**config.mk**
```make
export PLATFORM = asap7
export DESIGN_NAME = jt9346_ctrl
export DESIGN_NICKNAME = d
export VERILOG_FILES = /design/src/rtl/jt9346_ctrl.sv
export SDC_FILE = /design/constraint.sdc
export NUM_CORES = 1
export LEC_CHECK = 0
export ABC_AREA = 1
export BUFFER_PORTS_ARGS = -buffer_cell BUFx2_ASAP7_75t_R
export CORE_UTILIZATION = 40
export CORNER = BC
export CTS_BUF_LIST = BUFx16f_ASAP7_75t_R
export DETAILED_ROUTE_END_ITERATION = 8
export PLACE_DENSITY = 0.63
export SYNTH_ARGS = -nofsm -noshare
export SYNTH_HDL_FRONTEND = slang
export SYNTH_SLANG_ARGS = --single-unit
```
**constraint.sdc**
```tcl
# times in ps, capacitances in fF
create_clock -name clk -period 670 [get_ports clk]
set_clock_uncertainty 10 [all_clocks]
set_input_delay 67 -clock clk [delete_from_list [all_inputs] [get_ports clk]]
set_output_delay 67 -clock clk [all_outputs]
set_load 1 [all_outputs]
```
**src/rtl/jt9346_ctrl.sv**
```systemverilog
`default_nettype none
// ============================================================================
// Module   : jt9346_ctrl
// Brief    : Microwire master turning parallel commands into 93C46-style
//            frames, with read capture and ready/busy polling.
// Revision : 1.0
// ============================================================================
module jt9346_ctrl #(
    parameter int AW   = 6,
    parameter int DW   = 16,
    parameter int DIV  = 2,
    parameter int TOUT = 4096
) (
    input  logic          clk,
    input  logic          rst,
    input  logic          cmd_valid,
    output logic          cmd_ready,
    input  logic [2:0]    cmd_op,
    input  logic [AW-1:0] cmd_addr,
    input  logic [DW-1:0] cmd_din,
    output logic [DW-1:0] rd_data,
    output logic          done,
    output logic          err,
    output logic          scs,
    output logic          sclk,
    output logic          sdi,
    input  logic          sdo
);

    localparam int c_FL = 3 + AW + DW;
    localparam int c_CW = $clog2(2 * DIV + 1);
    localparam int c_BW = $clog2(c_FL + 1);
    localparam int c_PW = $clog2(TOUT + 1);

    localparam logic [c_CW-1:0] c_HALF_M1 = c_CW'(DIV - 1);
    localparam logic [c_CW-1:0] c_HALF    = c_CW'(DIV);
    localparam logic [c_CW-1:0] c_PER_M1  = c_CW'(2 * DIV - 1);
    localparam logic [c_BW-1:0] c_HDR_M1  = c_BW'(3 + AW - 1);
    localparam logic [c_BW-1:0] c_FULL_M1 = c_BW'(c_FL - 1);
    localparam logic [c_BW-1:0] c_DW_M1   = c_BW'(DW - 1);
    localparam logic [c_PW-1:0] c_TOUT_M1 = c_PW'(TOUT - 1);

    localparam logic [2:0] c_OP_READ  = 3'd0;
    localparam logic [2:0] c_OP_WRITE = 3'd1;
    localparam logic [2:0] c_OP_ERASE = 3'd2;
    localparam logic [2:0] c_OP_EWEN  = 3'd3;
    localparam logic [2:0] c_OP_EWDS  = 3'd4;
    localparam logic [2:0] c_OP_ERAL  = 3'd5;
    localparam logic [2:0] c_OP_WRAL  = 3'd6;
    localparam logic [2:0] c_OP_ILL   = 3'd7;

    localparam logic [2:0] c_ST_IDLE  = 3'd0;
    localparam logic [2:0] c_ST_SHIFT = 3'd1;
    localparam logic [2:0] c_ST_RDIN  = 3'd2;
    localparam logic [2:0] c_ST_GAP   = 3'd3;
    localparam logic [2:0] c_ST_POLL  = 3'd4;
    localparam logic [2:0] c_ST_END   = 3'd5;

    logic [2:0]      r_state, w_state;
    logic [c_CW-1:0] r_cnt, w_cnt;
    logic [c_BW-1:0] r_bit, w_bit;
    logic [c_BW-1:0] r_last_bit, w_last_bit;
    logic [c_PW-1:0] r_pcnt, w_pcnt;
    logic [2:0]      r_op, w_op;
    logic [c_FL-1:0] r_sh, w_sh;
    logic [DW-1:0]   r_rsh, w_rsh;
    logic            r_err, w_err;
    logic [DW-1:0]   r_rd_data;

    logic [1:0]      w_opc;
    logic [AW-1:0]   w_addr;
    logic [DW-1:0]   w_data;
    logic            w_has_data;
    logic [c_FL-1:0] w_frame;
    logic            w_per_end;
    logic            w_ld_rd;

    // Frame image for the incoming command: start bit, opcode, address, data.
    always_comb begin
        w_opc  = 2'b00;
        w_addr = cmd_addr;
        w_data = '0;
        case (cmd_op)
            c_OP_READ:  w_opc = 2'b10;
            c_OP_WRITE: begin
                w_opc  = 2'b01;
                w_data = cmd_din;
            end
            c_OP_ERASE: w_opc = 2'b11;
            c_OP_EWEN: begin
                w_addr = '0;
                w_addr[AW-1 -: 2] = 2'b11;
            end
            c_OP_EWDS:  w_addr = '0;
            c_OP_ERAL: begin
                w_addr = '0;
                w_addr[AW-1 -: 2] = 2'b10;
            end
            c_OP_WRAL: begin
                w_addr = '0;
                w_addr[AW-1 -: 2] = 2'b01;
                w_data = cmd_din;
            end
            default: ;
        endcase
    end

    assign w_has_data = (cmd_op == c_OP_WRITE) || (cmd_op == c_OP_WRAL);
    assign w_frame    = {1'b1, w_opc, w_addr, w_data};
    assign w_per_end  = (r_cnt == c_PER_M1);

    always_comb begin
        w_state    = r_state;
        w_cnt      = r_cnt;
        w_bit      = r_bit;
        w_last_bit = r_last_bit;
        w_pcnt     = r_pcnt;
        w_op       = r_op;
        w_sh       = r_sh;
        w_rsh      = r_rsh;
        w_err      = r_err;
        case (r_state)
            c_ST_IDLE: begin
                if (cmd_valid) begin
                    w_op  = cmd_op;
                    w_cnt = '0;
                    w_bit = '0;
                    w_err = 1'b0;
                    // Illegal op lands directly on the final END cycle: no bus activity.
                    if (cmd_op == c_OP_ILL) begin
                        w_state = c_ST_END;
                        w_cnt   = c_HALF_M1;
                        w_err   = 1'b1;
                    end else begin
                        w_state    = c_ST_SHIFT;
                        w_sh       = w_frame;
                        w_last_bit = w_has_data ? c_FULL_M1 : c_HDR_M1;
                    end
                end
            end
            c_ST_SHIFT: begin
                if (w_per_end) begin
                    w_cnt = '0;
                    w_sh  = {r_sh[c_FL-2:0], 1'b0};
                    w_bit = r_bit + 1'b1;
                    if (r_bit == r_last_bit) begin
                        w_bit = '0;
                        if (r_op == c_OP_READ)
                            w_state = c_ST_RDIN;
                        else if ((r_op == c_OP_EWEN) || (r_op == c_OP_EWDS))
                            w_state = c_ST_END;
                        else
                            w_state = c_ST_GAP;
                    end
                end else begin
                    w_cnt = r_cnt + 1'b1;
                end
            end
            c_ST_RDIN: begin
                if (w_per_end) begin
                    w_cnt = '0;
                    w_rsh = {r_rsh[DW-2:0], sdo};
                    w_bit = r_bit + 1'b1;
                    if (r_bit == c_DW_M1) begin
                        w_bit   = '0;
                        w_state = c_ST_END;
                    end
                end else begin
                    w_cnt = r_cnt + 1'b1;
                end
            end
            c_ST_GAP: begin
                if (r_cnt == c_HALF_M1) begin
                    w_cnt   = '0;
                    w_pcnt  = '0;
                    w_state = c_ST_POLL;
                end else begin
                    w_cnt = r_cnt + 1'b1;
                end
            end
            c_ST_POLL: begin
                // The first poll sample still reflects the bus before CS re-rose.
                if ((r_pcnt != '0) && sdo) begin
                    w_cnt   = '0;
                    w_state = c_ST_END;
                end else if (r_pcnt == c_TOUT_M1) begin
                    w_cnt   = '0;
                    w_err   = 1'b1;
                    w_state = c_ST_END;
                end else begin
                    w_pcnt = r_pcnt + 1'b1;
                end
            end
            c_ST_END: begin
                if (r_cnt == c_HALF_M1)
                    w_state = c_ST_IDLE;
                else
                    w_cnt = r_cnt + 1'b1;
            end
            default: w_state = c_ST_IDLE;
        endcase
    end

    // Read result becomes visible exactly in the cycle done pulses.
    assign w_ld_rd = (w_state == c_ST_END) && (w_cnt == c_HALF_M1) && (w_op == c_OP_READ);

    always_ff @(posedge clk) begin
        if (rst) begin
            r_state    <= c_ST_IDLE;
            r_cnt      <= '0;
            r_bit      <= '0;
            r_last_bit <= '0;
            r_pcnt     <= '0;
            r_op       <= c_OP_READ;
            r_sh       <= '0;
            r_rsh      <= '0;
            r_err      <= 1'b0;
            r_rd_data  <= '0;
        end else begin
            r_state    <= w_state;
            r_cnt      <= w_cnt;
            r_bit      <= w_bit;
            r_last_bit <= w_last_bit;
            r_pcnt     <= w_pcnt;
            r_op       <= w_op;
            r_sh       <= w_sh;
            r_rsh      <= w_rsh;
            r_err      <= w_err;
            if (w_ld_rd)
                r_rd_data <= w_rsh;
        end
    end

    assign cmd_ready = (r_state == c_ST_IDLE);
    assign done      = (r_state == c_ST_END) && (r_cnt == c_HALF_M1);
    assign err       = done && r_err;
    assign rd_data   = r_rd_data;
    assign scs       = (r_state == c_ST_SHIFT) || (r_state == c_ST_RDIN) || (r_state == c_ST_POLL);
    assign sclk      = ((r_state == c_ST_SHIFT) || (r_state == c_ST_RDIN)) && (r_cnt >= c_HALF);
    assign sdi       = (r_state == c_ST_SHIFT) && r_sh[c_FL-1];

endmodule
`default_nettype wire
```
* Word-level counts from Yosys, hierarchy flattened *
Index checks and enable logic that the tools add are counted.

storage, ports and cells
  flip-flop bits (word level) = 90
  bits in latches = 0
  bits in writable memories = 0
  memory bits (read-only) = 0
  input port bits = 29
  output and inout bits = 22
  word-level logic and storage cells = 119
  memories = 0

cells by class
  $add $sub $neg = 3
  $mul = 0
  div/mod/pow operators = 0
  magnitude comparators = 1
  equality and inequality tests = 29
  shift-type cells = 0
  multiplexer cells = 48
  bitwise gates (word level) = 1
  reductions and logical operators = 27

operator list
  cell                     count
  $mux W25                 3
  $mux W3                  20
  $pmux W25 S2             1
  $mux W16                 3
  $mux W13                 3
  $mux W5                  6
  $pmux W13 S2             1
  $eq A3 B3 Y1 const B     8
  $pmux W6 S4              1
  $eq A3 B2 Y1 const B     6
  $pmux W3 S6              1
  $ne A2 B2 Y1 const B     8
  $reduce_and A4 Y1        4
  $pmux W3 S5              1
  $pmux W5 S3              1
  $add A13 B1 Y13 const B  1
  $eq A13 B12 Y1 const B   1
  $reduce_bool A13 Y1      1
  $eq A3 B1 Y1 const B     4
  $logic_not A3 Y1         4
  $logic_and A1 B1 Y1      7
  $pmux W2 S3              1
  $reduce_bool A2 Y1       3
  $add A5 B1 Y5 const B    1
  other kinds (11)         19

* Logic depth before layout (Yosys ltp) *
Gate-level depths: netlist of run 1.

  depth in word-level cells = 10
  gate-level depth with buffers = 13
  mapped depth without buffers = 12

* Worst setup path before layout of run 1 *
No wires, ideal clock.

  path type = flip-flop to flip-flop
  start = reg r_state[0]
  end = reg r_rd_data[12] (netlist: rd_data[12])
  arrival time = 235.7 ps
  required time = 648.4 ps
  setup slack = 412.7 ps
  stages on the path, launching flop included = 11
  path buffers = 1
  path through = DFFHQNx1 INVx2 AND3x1 NOR2x1 OAI22x1 AOI21x1 NAND2x1 NOR2x2 BUFx3 NAND3x1 AOI21x1

between the ends
  cells in the longest elaborated chain, start to end = 6
  elaborated cells on any way between the ends = 25

ends and longest elaborated chain
  element                                                    RTL line  source
  from (decl)                                                59        logic [2:0] r_state, w_state;
  from (signal assigned)                                     209       r_state <= c_ST_IDLE;
  from (signal assigned)                                     220       r_state <= w_state;
  $eq A3 B1 Y1 (tied with other cells)                       122       case (r_state)
  $reduce_or A2 Y1 (no source line) (tied with other cells)  --
  $pmux W3 S5 or $pmux W3 S6 (tied branches)                 122
  $eq A3 B1 Y1 or $eq A3 B3 Y1 (tied branches)               205       assign w_ld_rd = (w_state == c_ST_END) && (w_cnt == c_HALF_M1) && (w_op == c_OP_READ);
  $logic_and A1 B1 Y1 (2 in series)                          205
  to (signal assigned)                                       230       r_rd_data <= w_rsh;
  to (decl)                                                  68        logic [DW-1:0] r_rd_data;

Several ways; a longest one is shown, not always the timed one.
A chain may end at the register's enable or synchronous reset.

* Worst setup path in the final report of run 1 *
  start = reg r_cnt[1]
  end = reg r_sh[20]

between the ends
  cells in the longest elaborated chain, start to end = 3

ends and longest elaborated chain
  element                             RTL line  source
  from (decl)                         60        logic [c_CW-1:0] r_cnt, w_cnt;
  from (signal assigned)              221       r_cnt <= w_cnt;
  $eq A3 B2 Y1                        110       assign w_per_end = (r_cnt == c_PER_M1);
  $ne A2 B2 Y1 (no source line)       --
  $reduce_and A4 Y1 (no source line)  --
  to (signal assigned)                226       r_sh <= w_sh;
  to (decl)                           65        logic [c_FL-1:0] r_sh, w_sh;

No other way between the ends.

==> results_dict.tcl, run 1 <==
set metrics [dict create \
    status "finished clean" \
    finalSetupViolations 0 \
    worstPathArrival_ps 411 \
    cts_setup_buffers 0 \
    hp-start "r_last_bit[3]" \
    peakVddDrop_mv 1.84 \
    grt_max_degree 47 \
    slew_violations 0 \
    fin_crit_sh 0.592 \
    die_area_um2 244 \
    cts_tree "done" \
    ios 51 \
    cts-root-buf "BUFx16f" \
    grt.overflow.total 0 \
    drive_gt1_frac 0.253 \
    fin_crit_ps 397 \
    ctsHoldBuffers 0 \
    start_util 0.406 \
    cts.repair.resized 0 \
    worstSetupStartpointType "flip-flop" \
    core.rowCount 50 \
    num_vias 5056 \
    area_growth_pct 10.1 \
    grt_pass1_vias 4889 \
    drtIter0Drc 149 \
    ctsHtreeMaxLevel 3 \
    die_w_um 15.6 \
    crit_type "reg -> reg" \
    synth_seq_cells 87 \
    post_drt_via_cell_ratio 6.64 \
    wirelength_um 1300 \
    synth_cell_types 31 \
    worstSetupStartpoint "r_cnt[1]" \
    drv.max_cap_violation_count 0 \
    p_per_area_nw_per_um2 6560 \
    hold_viol_final 0 \
    clk_path_buf_depth 2 \
    timing.rr.start "r_cnt[1]" \
    yosysSeqAreaShare 0.341 \
    globalplace.congestion 0.543 \
    final_common_cell "INVx1" \
    rsz0062_at_grt "no" \
    netlist_instances 626 \
    post-place-ws_ps 275 \
    cp_max_fo 26 \
    synth_nets 655 \
    ys.flop_type "DFFHQNx1" \
    syn_avg_cell_area_um2 0.119 \
    fin_ws_ps 273 \
    cts.sinks 87 \
    coreArea_um2 183 \
    clk_pin_slew_ps 9 \
    grt_pass1_wl_um 2180 \
    dp_cells 745 \
    synth_warnings 1 \
    finalSetupTns_ps 0 \
    syn_area_um2 74.3 \
    layout.cells.non_filler 761 \
    die_h_um 15.6 \
    portBuffers 50 \
    post-route-drc-count 0 \
    fmax_mhz 2520 \
    final_cell_mix "105 x INVx1, 87 x DFFHQNx1, 65 x NOR2x1" \
    clock_latency_ps 39 \
    ant_nets 0 \
    hold_ws_ps 28.5 \
    leakagePower_nw 50.1 \
    hpwl_um 952 \
    worstMarginPinSlew_ps 170 \
    numCtsBuffers 9 \
    relSlewSlack 0.470 \
    synthArstFlopShare 0 \
    first_pass_iters 3 \
    hold_path.class "reg -> reg" \
    fin_nets 685 \
    required_ps 685 \
    grt_usage 0.0672 \
    antenna_cells 0 \
    worstSetupEndpointType "flip-flop" \
    avgRoutedWirePerCell_um 1.70 \
]
-- cells by family after synthesis --
family | share of synthesized area
DFF | 0.341
buffers and inverters | 0.106
xor gates and xnor gates | 0.00863
AOI/OAI and AO/OA | 0.286
and+or+nand+nor | 0.258
-- through the flow --
step	instance area, um^2	power, W	util
after floorplan	74.3	0.000317	-
after global placement	78.1	0.000324	0.427
after detailed placement	78.1	0.000325	0.427
after CTS	81.8	0.000539	0.447
after global routing	81.8	0.000551	0.447
final	81.8	0.000537	0.447
-- flip-flops by register name, summed over array words and instances, names as in the netlist --
register	cells
r_bit	5
r_last_bit	2
r_state	3
r_op	3
r_rsh	16
r_cnt	3
r_err	1
r_pcnt	13
r_sh	25
rd_data	16
-- Yosys cell counts (3+ instances only) --
master,n,area (um^2)
OA211x2,11,1.28
NAND3x1,20,3.21
AND2x2,17,1.49
BUFx6f,3,0.437
AND3x1,28,2.45
AOI211x1,4,0.700
DFFHQNx1,87,25.4
INVx1,105,4.59
AO32x1,18,2.10
AO21x1,41,3.59
OAI21x1,34,3.97
NOR2x1,65,5.69
INVx2,6,0.350
NAND2x1,46,4.02
NAND2x2,3,0.437
BUFx3,5,0.437
AOI21x1,33,3.85
BUFx2,23,1.68
OA21x2,55,5.61
NOR3x1,5,0.802
XOR2x2,3,0.481
-- final cells by class --
cell class | instances | area, um^2
Clock buffer | 9 | 2.89
Sequential cell | 87 | 25.4
Tap cell | 100 | 2.92
Timing Repair Buffer | 51 | 3.73
Multi-Input combinational cell | 395 | 41.1
Fill cell | 949 | 101
Inverter | 112 | 5.06
Clock inverter | 7 | 0.787
-- power by group --
part | switching (W) | internal, W
Sequential | 0.00000576 | 0.000214
Clock | 0.0000893 | 0.000128
Combinational | 0.0000603 | 0.0000397
Total | 0.000155 | 0.000382
-- worst max-delay path, cell delays in order, from the launching register on --
cell and delay (ps):
DFFHQNx1 45, INVx2 17, NAND2x2 12, NOR2x1 47
INVx1 22, AO21x1 21, NOR2x1 56, INVx1 91
AO21x1 38, AOI21x1 10
-- worst paths after layout --
kind / depth (start not counted) / slack (ps) / endpoint
hold / removal: 1 / 29 / r_last_bit[3]
hold reg to reg: 1 / 29 / r_last_bit[3]
setup / recovery: 9 / 273 / r_sh[20]
setup reg to reg: 9 / 273 / r_sh[20]
-- metal layers --
layer,part of all wire,track usage,wire length [um]
M7,0,0,0
M6,0,0,0
M5,0.030,0.0241,39
M4,0.065,0.0182,84
M3,0.47,0.130,613
M2,0.43,0.155,559
Note: power is estimated with default switching activity, not from simulation.
==> run 2: changes to the inputs <==
==> constraint.sdc (replaced) <==
# times in ps, capacitances in fF
create_clock -name clk -period 400 [get_ports clk]
set_clock_uncertainty 10 [all_clocks]
set_input_delay 40 -clock clk [delete_from_list [all_inputs] [get_ports clk]]
set_output_delay 40 -clock clk [all_outputs]
set_load 1 [all_outputs]
==> results_dict.tcl, run 2 (same netlist as run 1, synthesis figures left out) <==
set metrics [dict create \
    r2r_cells 11 \
    hp-start "cmd_addr[2]" \
    ant_nets 0 \
    finalSetupTns_ps 0 \
    hold_viol_final 0 \
    final_common_cell "INVx1" \
    post_drt_via_cell_ratio 6.63 \
    slowest_delay_ps 53 \
    cp_max_fo 19 \
    drtIter0Drc 139 \
    ctsHoldBuffers 0 \
    drv.max_cap_violation_count 0 \
    wirelength_um 1310 \
    timing.rr.start "r_state[0]" \
    numCtsBuffers 9 \
    area_growth_pct 10.4 \
    required_ps 413 \
    portBuffers 50 \
    die_w_um 15.6 \
    p_per_area_nw_per_um2 11100 \
    ios 51 \
    crit_chain "INVx2 > AND3x1 > INVx2 > NOR2x1 > NAND2x1 > INVx1 > NOR2x1 > NOR2x1 > NAND2x2 > OAI21x1 > AOI21x1" \
    avgRoutedWirePerCell_um 1.71 \
    peakVddDrop_mv 3.31 \
    holdPathEnd "r_sh[18]" \
    reg2reg_slack_ps 69 \
    grt_pass1_vias 4835 \
    cts.sinks 87 \
    worstSetupEndpointType "flip-flop" \
    core.rowCount 50 \
    finalSetupViolations 0 \
    grt_usage 0.0672 \
    die_h_um 15.6 \
    fmax_mhz 3020 \
    design_area_um2 82.0 \
    fin_nets 688 \
    clock_latency_ps 38 \
    slew_violations 0 \
    relSlewSlack 0.485 \
    clk_pin_slew_ps 10 \
    leakagePower_nw 50.4 \
    grt_pass1_wl_um 2160 \
    antenna_cells 0 \
    globalplace.congestion 0.541 \
    cp_slowest_cell "DFFHQNx1" \
    post-place-ws_ps 76.4 \
    worstMarginPinSlew_ps 165 \
    cts_tree "done" \
    fin_crit_sh 0.827 \
    die_area_um2 244 \
    post-route-drc-count 0 \
    dpl_cell_area_um2 78.4 \
    crit_top_cell "NOR2x1" \
    cts_setup_buffers 0 \
    fin_crit_ps 331 \
    cts-root-buf "BUFx16f" \
    r2r_end "rd_data[7]" \
    largest_reg_flops 25 \
    final_cell_mix "105 x INVx1, 87 x DFFHQNx1, 65 x NOR2x1" \
    drive_gt1_frac 0.256 \
    total_power_w 0.000910 \
    crit_type "reg -> reg" \
    finish.utilization 0.448 \
    rsz0062_at_grt "no" \
    grt_max_degree 45 \
    hold_path.class "in -> reg" \
    ctsHtreeMaxLevel 3 \
    coreArea_um2 183 \
    top_register "r_sh" \
    fin_ws_ps 69.2 \
    first_pass_iters 4 \
    worstPathArrival_ps 344 \
    hpwl_um 970 \
    grt.overflow.total 0 \
    cts.repair.resized 0 \
    start_util 0.406 \
    worstSetupStartpointType "flip-flop" \
    num_vias 5063 \
    clk_path_buf_depth 2 \
    status "finished clean" \
    holdPathStages 3 \
]
run 2: cell count changes in the layout (fill, tap and decap cells not counted):
cell | before | now
BUFx16f | 9 | 10
BUFx3 | 1 | 4
CKINVDCx5p33 | 1 | 0
INVx2 | 8 | 9
INVx3 | 2 | 3
INVx5 | 2 | 0
run 2: worst max-delay path by stage:
stage,start,to,slack [ps],cells after the start
floorplan,r_state[0],rd_data[12],143,10
finish,r_state[0],rd_data[7],69,11
global route,r_state[0],rd_data[7],57,11
detailed placement,r_state[0],rd_data[8],76,9
CTS,r_state[0],sclk,69,6
global placement,r_state[0],rd_data[8],83,9
run 2: power by group:
group	internal, W	switching (W)	leakage, nW
combinational	0.0000672	0.000102	32.7
sequential	0.000359	0.00000952	14.2
clock	0.000232	0.000140	3.51
run 2: area by class of cell:
type                    instances  area [um^2]
clock buffers                  10         3.21
inverters                     112         5.06
fillers                       971          101
multi-input cells             395         41.1
well taps                     100         2.92
flip-flops and latches         87         25.4
clock inverters                 6        0.394
repair buffers                 54         3.99
run 2: metal layers:
metal  global-route usage  wire length [um]  up-vias
M6                      0                 0        0
M1                      -                 -     2119
M2                  0.156               557     2710
M4                 0.0185                92       38
M5                 0.0221                36        0
M3                  0.131               622      196
M7                      0                 0        -
run 2: worst max-delay path: cells and delay by family, from the launching register on:
kind / cells / cell delay [ps]
and+or+nand+nor: 6 / 144
buffers and inverters: 3 / 73
AOI/OAI and AO/OA: 2 / 24
DFF: 1 / 53
run 2: metrics by stage:
step | hold WS, ps | std cells
2_1_floorplan | 26.7 | 626
3_3_place_gp | 28.2 | 748
3_5_place_dp | 28.5 | 748
4_1_cts | 14.3 | 764
5_1_grt | 16.3 | 764
6_report | 17.6 | 764
==> run 3: changes to the inputs <==
--- a/config.mk
+++ b/config.mk
@@ -5,13 +5,13 @@
 export SDC_FILE = /design/constraint.sdc
 export NUM_CORES = 1
 export LEC_CHECK = 0
-export ABC_AREA = 1
+export ABC_AREA = 0
 export BUFFER_PORTS_ARGS = -buffer_cell BUFx2_ASAP7_75t_R
 export CORE_UTILIZATION = 40
 export CORNER = BC
 export CTS_BUF_LIST = BUFx16f_ASAP7_75t_R
 export DETAILED_ROUTE_END_ITERATION = 8
-export PLACE_DENSITY = 0.63
+export PLACE_DENSITY = 0.66
 export SYNTH_ARGS = -nofsm -noshare
 export SYNTH_HDL_FRONTEND = slang
 export SYNTH_SLANG_ARGS = --single-unit
==> constraint.sdc (replaced) <==
# times in ps, capacitances in fF
create_clock -name clk -period 265 [get_ports clk]
set_clock_uncertainty 10 [all_clocks]
set_input_delay 26.5 -clock clk [delete_from_list [all_inputs] [get_ports clk]]
set_output_delay 26.5 -clock clk [all_outputs]
set_load 1 [all_outputs]
==> results_dict.tcl, run 3 <==
set metrics [dict create \
    cp_slowest_cell "DFFHQNx2" \
    synth_common_cells "87 x DFFHQNx1, 66 x INVx1, 48 x OA211x2, 36 x NAND2x1, 31 x BUFx2" \
    drtIter0Drc 165 \
    slew_violations 0 \
    synth_warnings 1 \
    crit_top_cell "BUFx6f" \
    p_clk_frac 0.440 \
    p_switching_w 0.000361 \
    yosysMostFrequentCell "DFFHQNx1" \
    synth.area.top_cells "DFFHQNx1 38%, OA211x2 8.4%, NAND2x1 4.7%" \
    peakVddDrop_mv 4.91 \
    slowest_delay_ps 50 \
    start_util 0.408 \
    final_cell_mix "85 x DFFHQNx1, 66 x INVx1, 51 x BUFx2" \
    finalSetupViolations 0 \
    m3_length_um 577 \
    netlist.area_leader.share 0.381 \
    wl_m4_um 86 \
    fmax_mhz 3830 \
    fin_crit_sh 0.985 \
    grt_pass1_vias 4625 \
    crit_type "reg -> reg" \
    hold_ws_ps 3.74 \
    worstPathArrival_ps 284 \
    synth_top_cell_by_area "DFFHQNx1" \
    synth_cell_types 39 \
    largest_reg_flops 25 \
    cp_max_fo 16 \
    ctsHtreeMaxLevel 3 \
    post_drt_via_cell_ratio 6.96 \
    num_vias 4793 \
    synth_nets 543 \
    syn_area_um2 66.5 \
    p_int_w 0.00103 \
    numCtsBuffers 9 \
    synthArstFlopShare 0 \
    coreArea_um2 163 \
    portBuffers 50 \
    netlist_instances 514 \
    p_comb_frac 0.165 \
    grt_pass1_wl_um 2090 \
    leakagePower_nw 54.5 \
    status "finished clean" \
    drv.max_cap_violation_count 0 \
    m2Wirelength_um 533 \
    switching_share 0.259 \
    clk_path_buf_depth 2 \
    avgRoutedWirePerCell_um 1.82 \
    globalplace.congestion 0.552 \
    highest_layer "M5" \
    cts-root-buf "BUFx16f" \
    worstMarginPinSlew_ps 97.6 \
    grt.overflow.total 0 \
    synth_seq_cells 87 \
    fin_nets 619 \
    fillers 817 \
    die_h_um 14.9 \
    first_pass_iters 4 \
    grt_max_degree 31 \
    required_ps 288 \
    hold_path.class "in -> reg" \
    clock_latency_ps 39 \
    crit_chain "BUFx6f > XOR2x2 > NAND2x1 > AO21x1 > OA211x2 > AND3x1 > OR5x2 > BUFx6f > AO21x2" \
    wirelength_um 1250 \
    worstSetupStartpointType "flip-flop" \
    grt_usage 0.0700 \
    drive_gt1_frac 0.422 \
    ys.flop_type "DFFHQNx1" \
    fin_crit_ps 261 \
    hpwl_um 885 \
    cts.sinks 87 \
    cts_tree "done" \
    power_frac_seq 0.395 \
    post-route-drc-count 0 \
    rsz0062_at_grt "no" \
    p_per_area_nw_per_um2 17200 \
    hold_viol_final 0 \
    syn_avg_cell_area_um2 0.129 \
    ios 51 \
    clk_pin_slew_ps 10 \
    final_common_cell "DFFHQNx1" \
    top_register "r_sh" \
    finalSetupTns_ps 0 \
    yosysSeqAreaShare 0.381 \
    relSlewSlack 0.695 \
    worstSetupEndpointType "flip-flop" \
    die_w_um 14.9 \
    area_growth_pct 22.0 \
    die_area_um2 222 \
    ant_nets 0 \
    antenna_cells 0 \
    core.rowCount 47 \
]
## run 3: changes by cell type in the layout (fill, tap and decap cells not counted), sizes merged, moves of 13 or more
cell	change
OA21	-47
BUF	+50
AO32	-17
AO221	+21
NAND3	-18
NOR2	-38
OR3	+13
AND5	+16
AOI21	-25
INV	-47
OAI21	-25
OA211	+37
## run 3: logic make-up (layout without fill, tap and decap cells)
family | after synthesis | count (layout) | share of synthesized area
buffers and inverters | 104 | 185 | 0.0896
and+or+nand+nor | 172 | 172 | 0.245
AOI/OAI and AO/OA | 139 | 139 | 0.256
xor gates and xnor gates | 12 | 12 | 0.0289
DFF | 87 | 87 | 0.381
## run 3: final timing paths
path                       from            end  slack, ps  cells after the start
setup reg to reg     r_state[1]     rd_data[8]          4                      9
hold reg to reg   r_last_bit[3]  r_last_bit[3]         30                      1
hold / removal       cmd_din[0]        r_sh[0]          4                      3
setup / recovery     r_state[1]     rd_data[8]          4                      9
## run 3: cell type report
type                       count  area [um^2]  area share
multi-input combinational    323         37.1       0.458
inverter                      66         2.90      0.0358
timing repair buffer         103         9.03       0.111
clock buffer                  11         3.53      0.0435
tap                           94         2.74      0.0338
clock inverter                 5        0.423     0.00521
sequential                    87         25.4       0.313
## run 3: power groups by stage
stage	sequential [W]	combinational, W	clock, W
after floorplan	0.000562	0.000198	0
final	0.000551	0.000231	0.000613
after CTS	0.000551	0.000230	0.000619
after global placement	0.000564	0.000227	0
after detailed placement	0.000564	0.000229	0
after global routing	0.000551	0.000242	0.000634
## run 3: timing repair
| action | in CTS | in global routing |
|---|---|---|
| gates resized for setup | 0 | 2 |
| hold buffers | 1 | 0 |
| hold endpoints to repair | 1 | 0 |
| pin swaps | 1 | 2 |
| setup buffers | 1 | 5 |
| endpoints found under the setup margin | 10 | 11 |
## run 3: metal layers
layer,global-route usage,vias to the layer above
M1,-,1978
M2,0.166,2557
M3,0.130,213
M4,0.0185,45
M5,0.0284,0
M6,0,0
M7,0,-
## run 3: worst max-delay path, delay by kind of cell, from the launching register on
| kind | cells | cell delay, ps |
|---|---|---|
| flip-flops | 1 | 50 |
| AO/OA/AOI/OAI | 3 | 64 |
| AND/OR/NAND/NOR | 3 | 59 |
| buffers and inverters | 2 | 36 |
| XOR/XNOR | 1 | 28 |
## run 3: stage by stage
step / std cells / worst slack [ps] / total power [W] / cell area (um^2) / util
after floorplan: 514 / -4.87 / 0.000760 / 68.8 / -
after global placement: 666 / 2.00 / 0.000791 / 76.4 / 0.469
after detailed placement: 666 / -2.26 / 0.000793 / 76.4 / 0.469
after CTS: 684 / 4.86 / 0.00140 / 80.6 / 0.494
after global routing: 689 / 0.360 / 0.00143 / 81.1 / 0.497
final: 689 / 4.02 / 0.00139 / 81.1 / 0.497
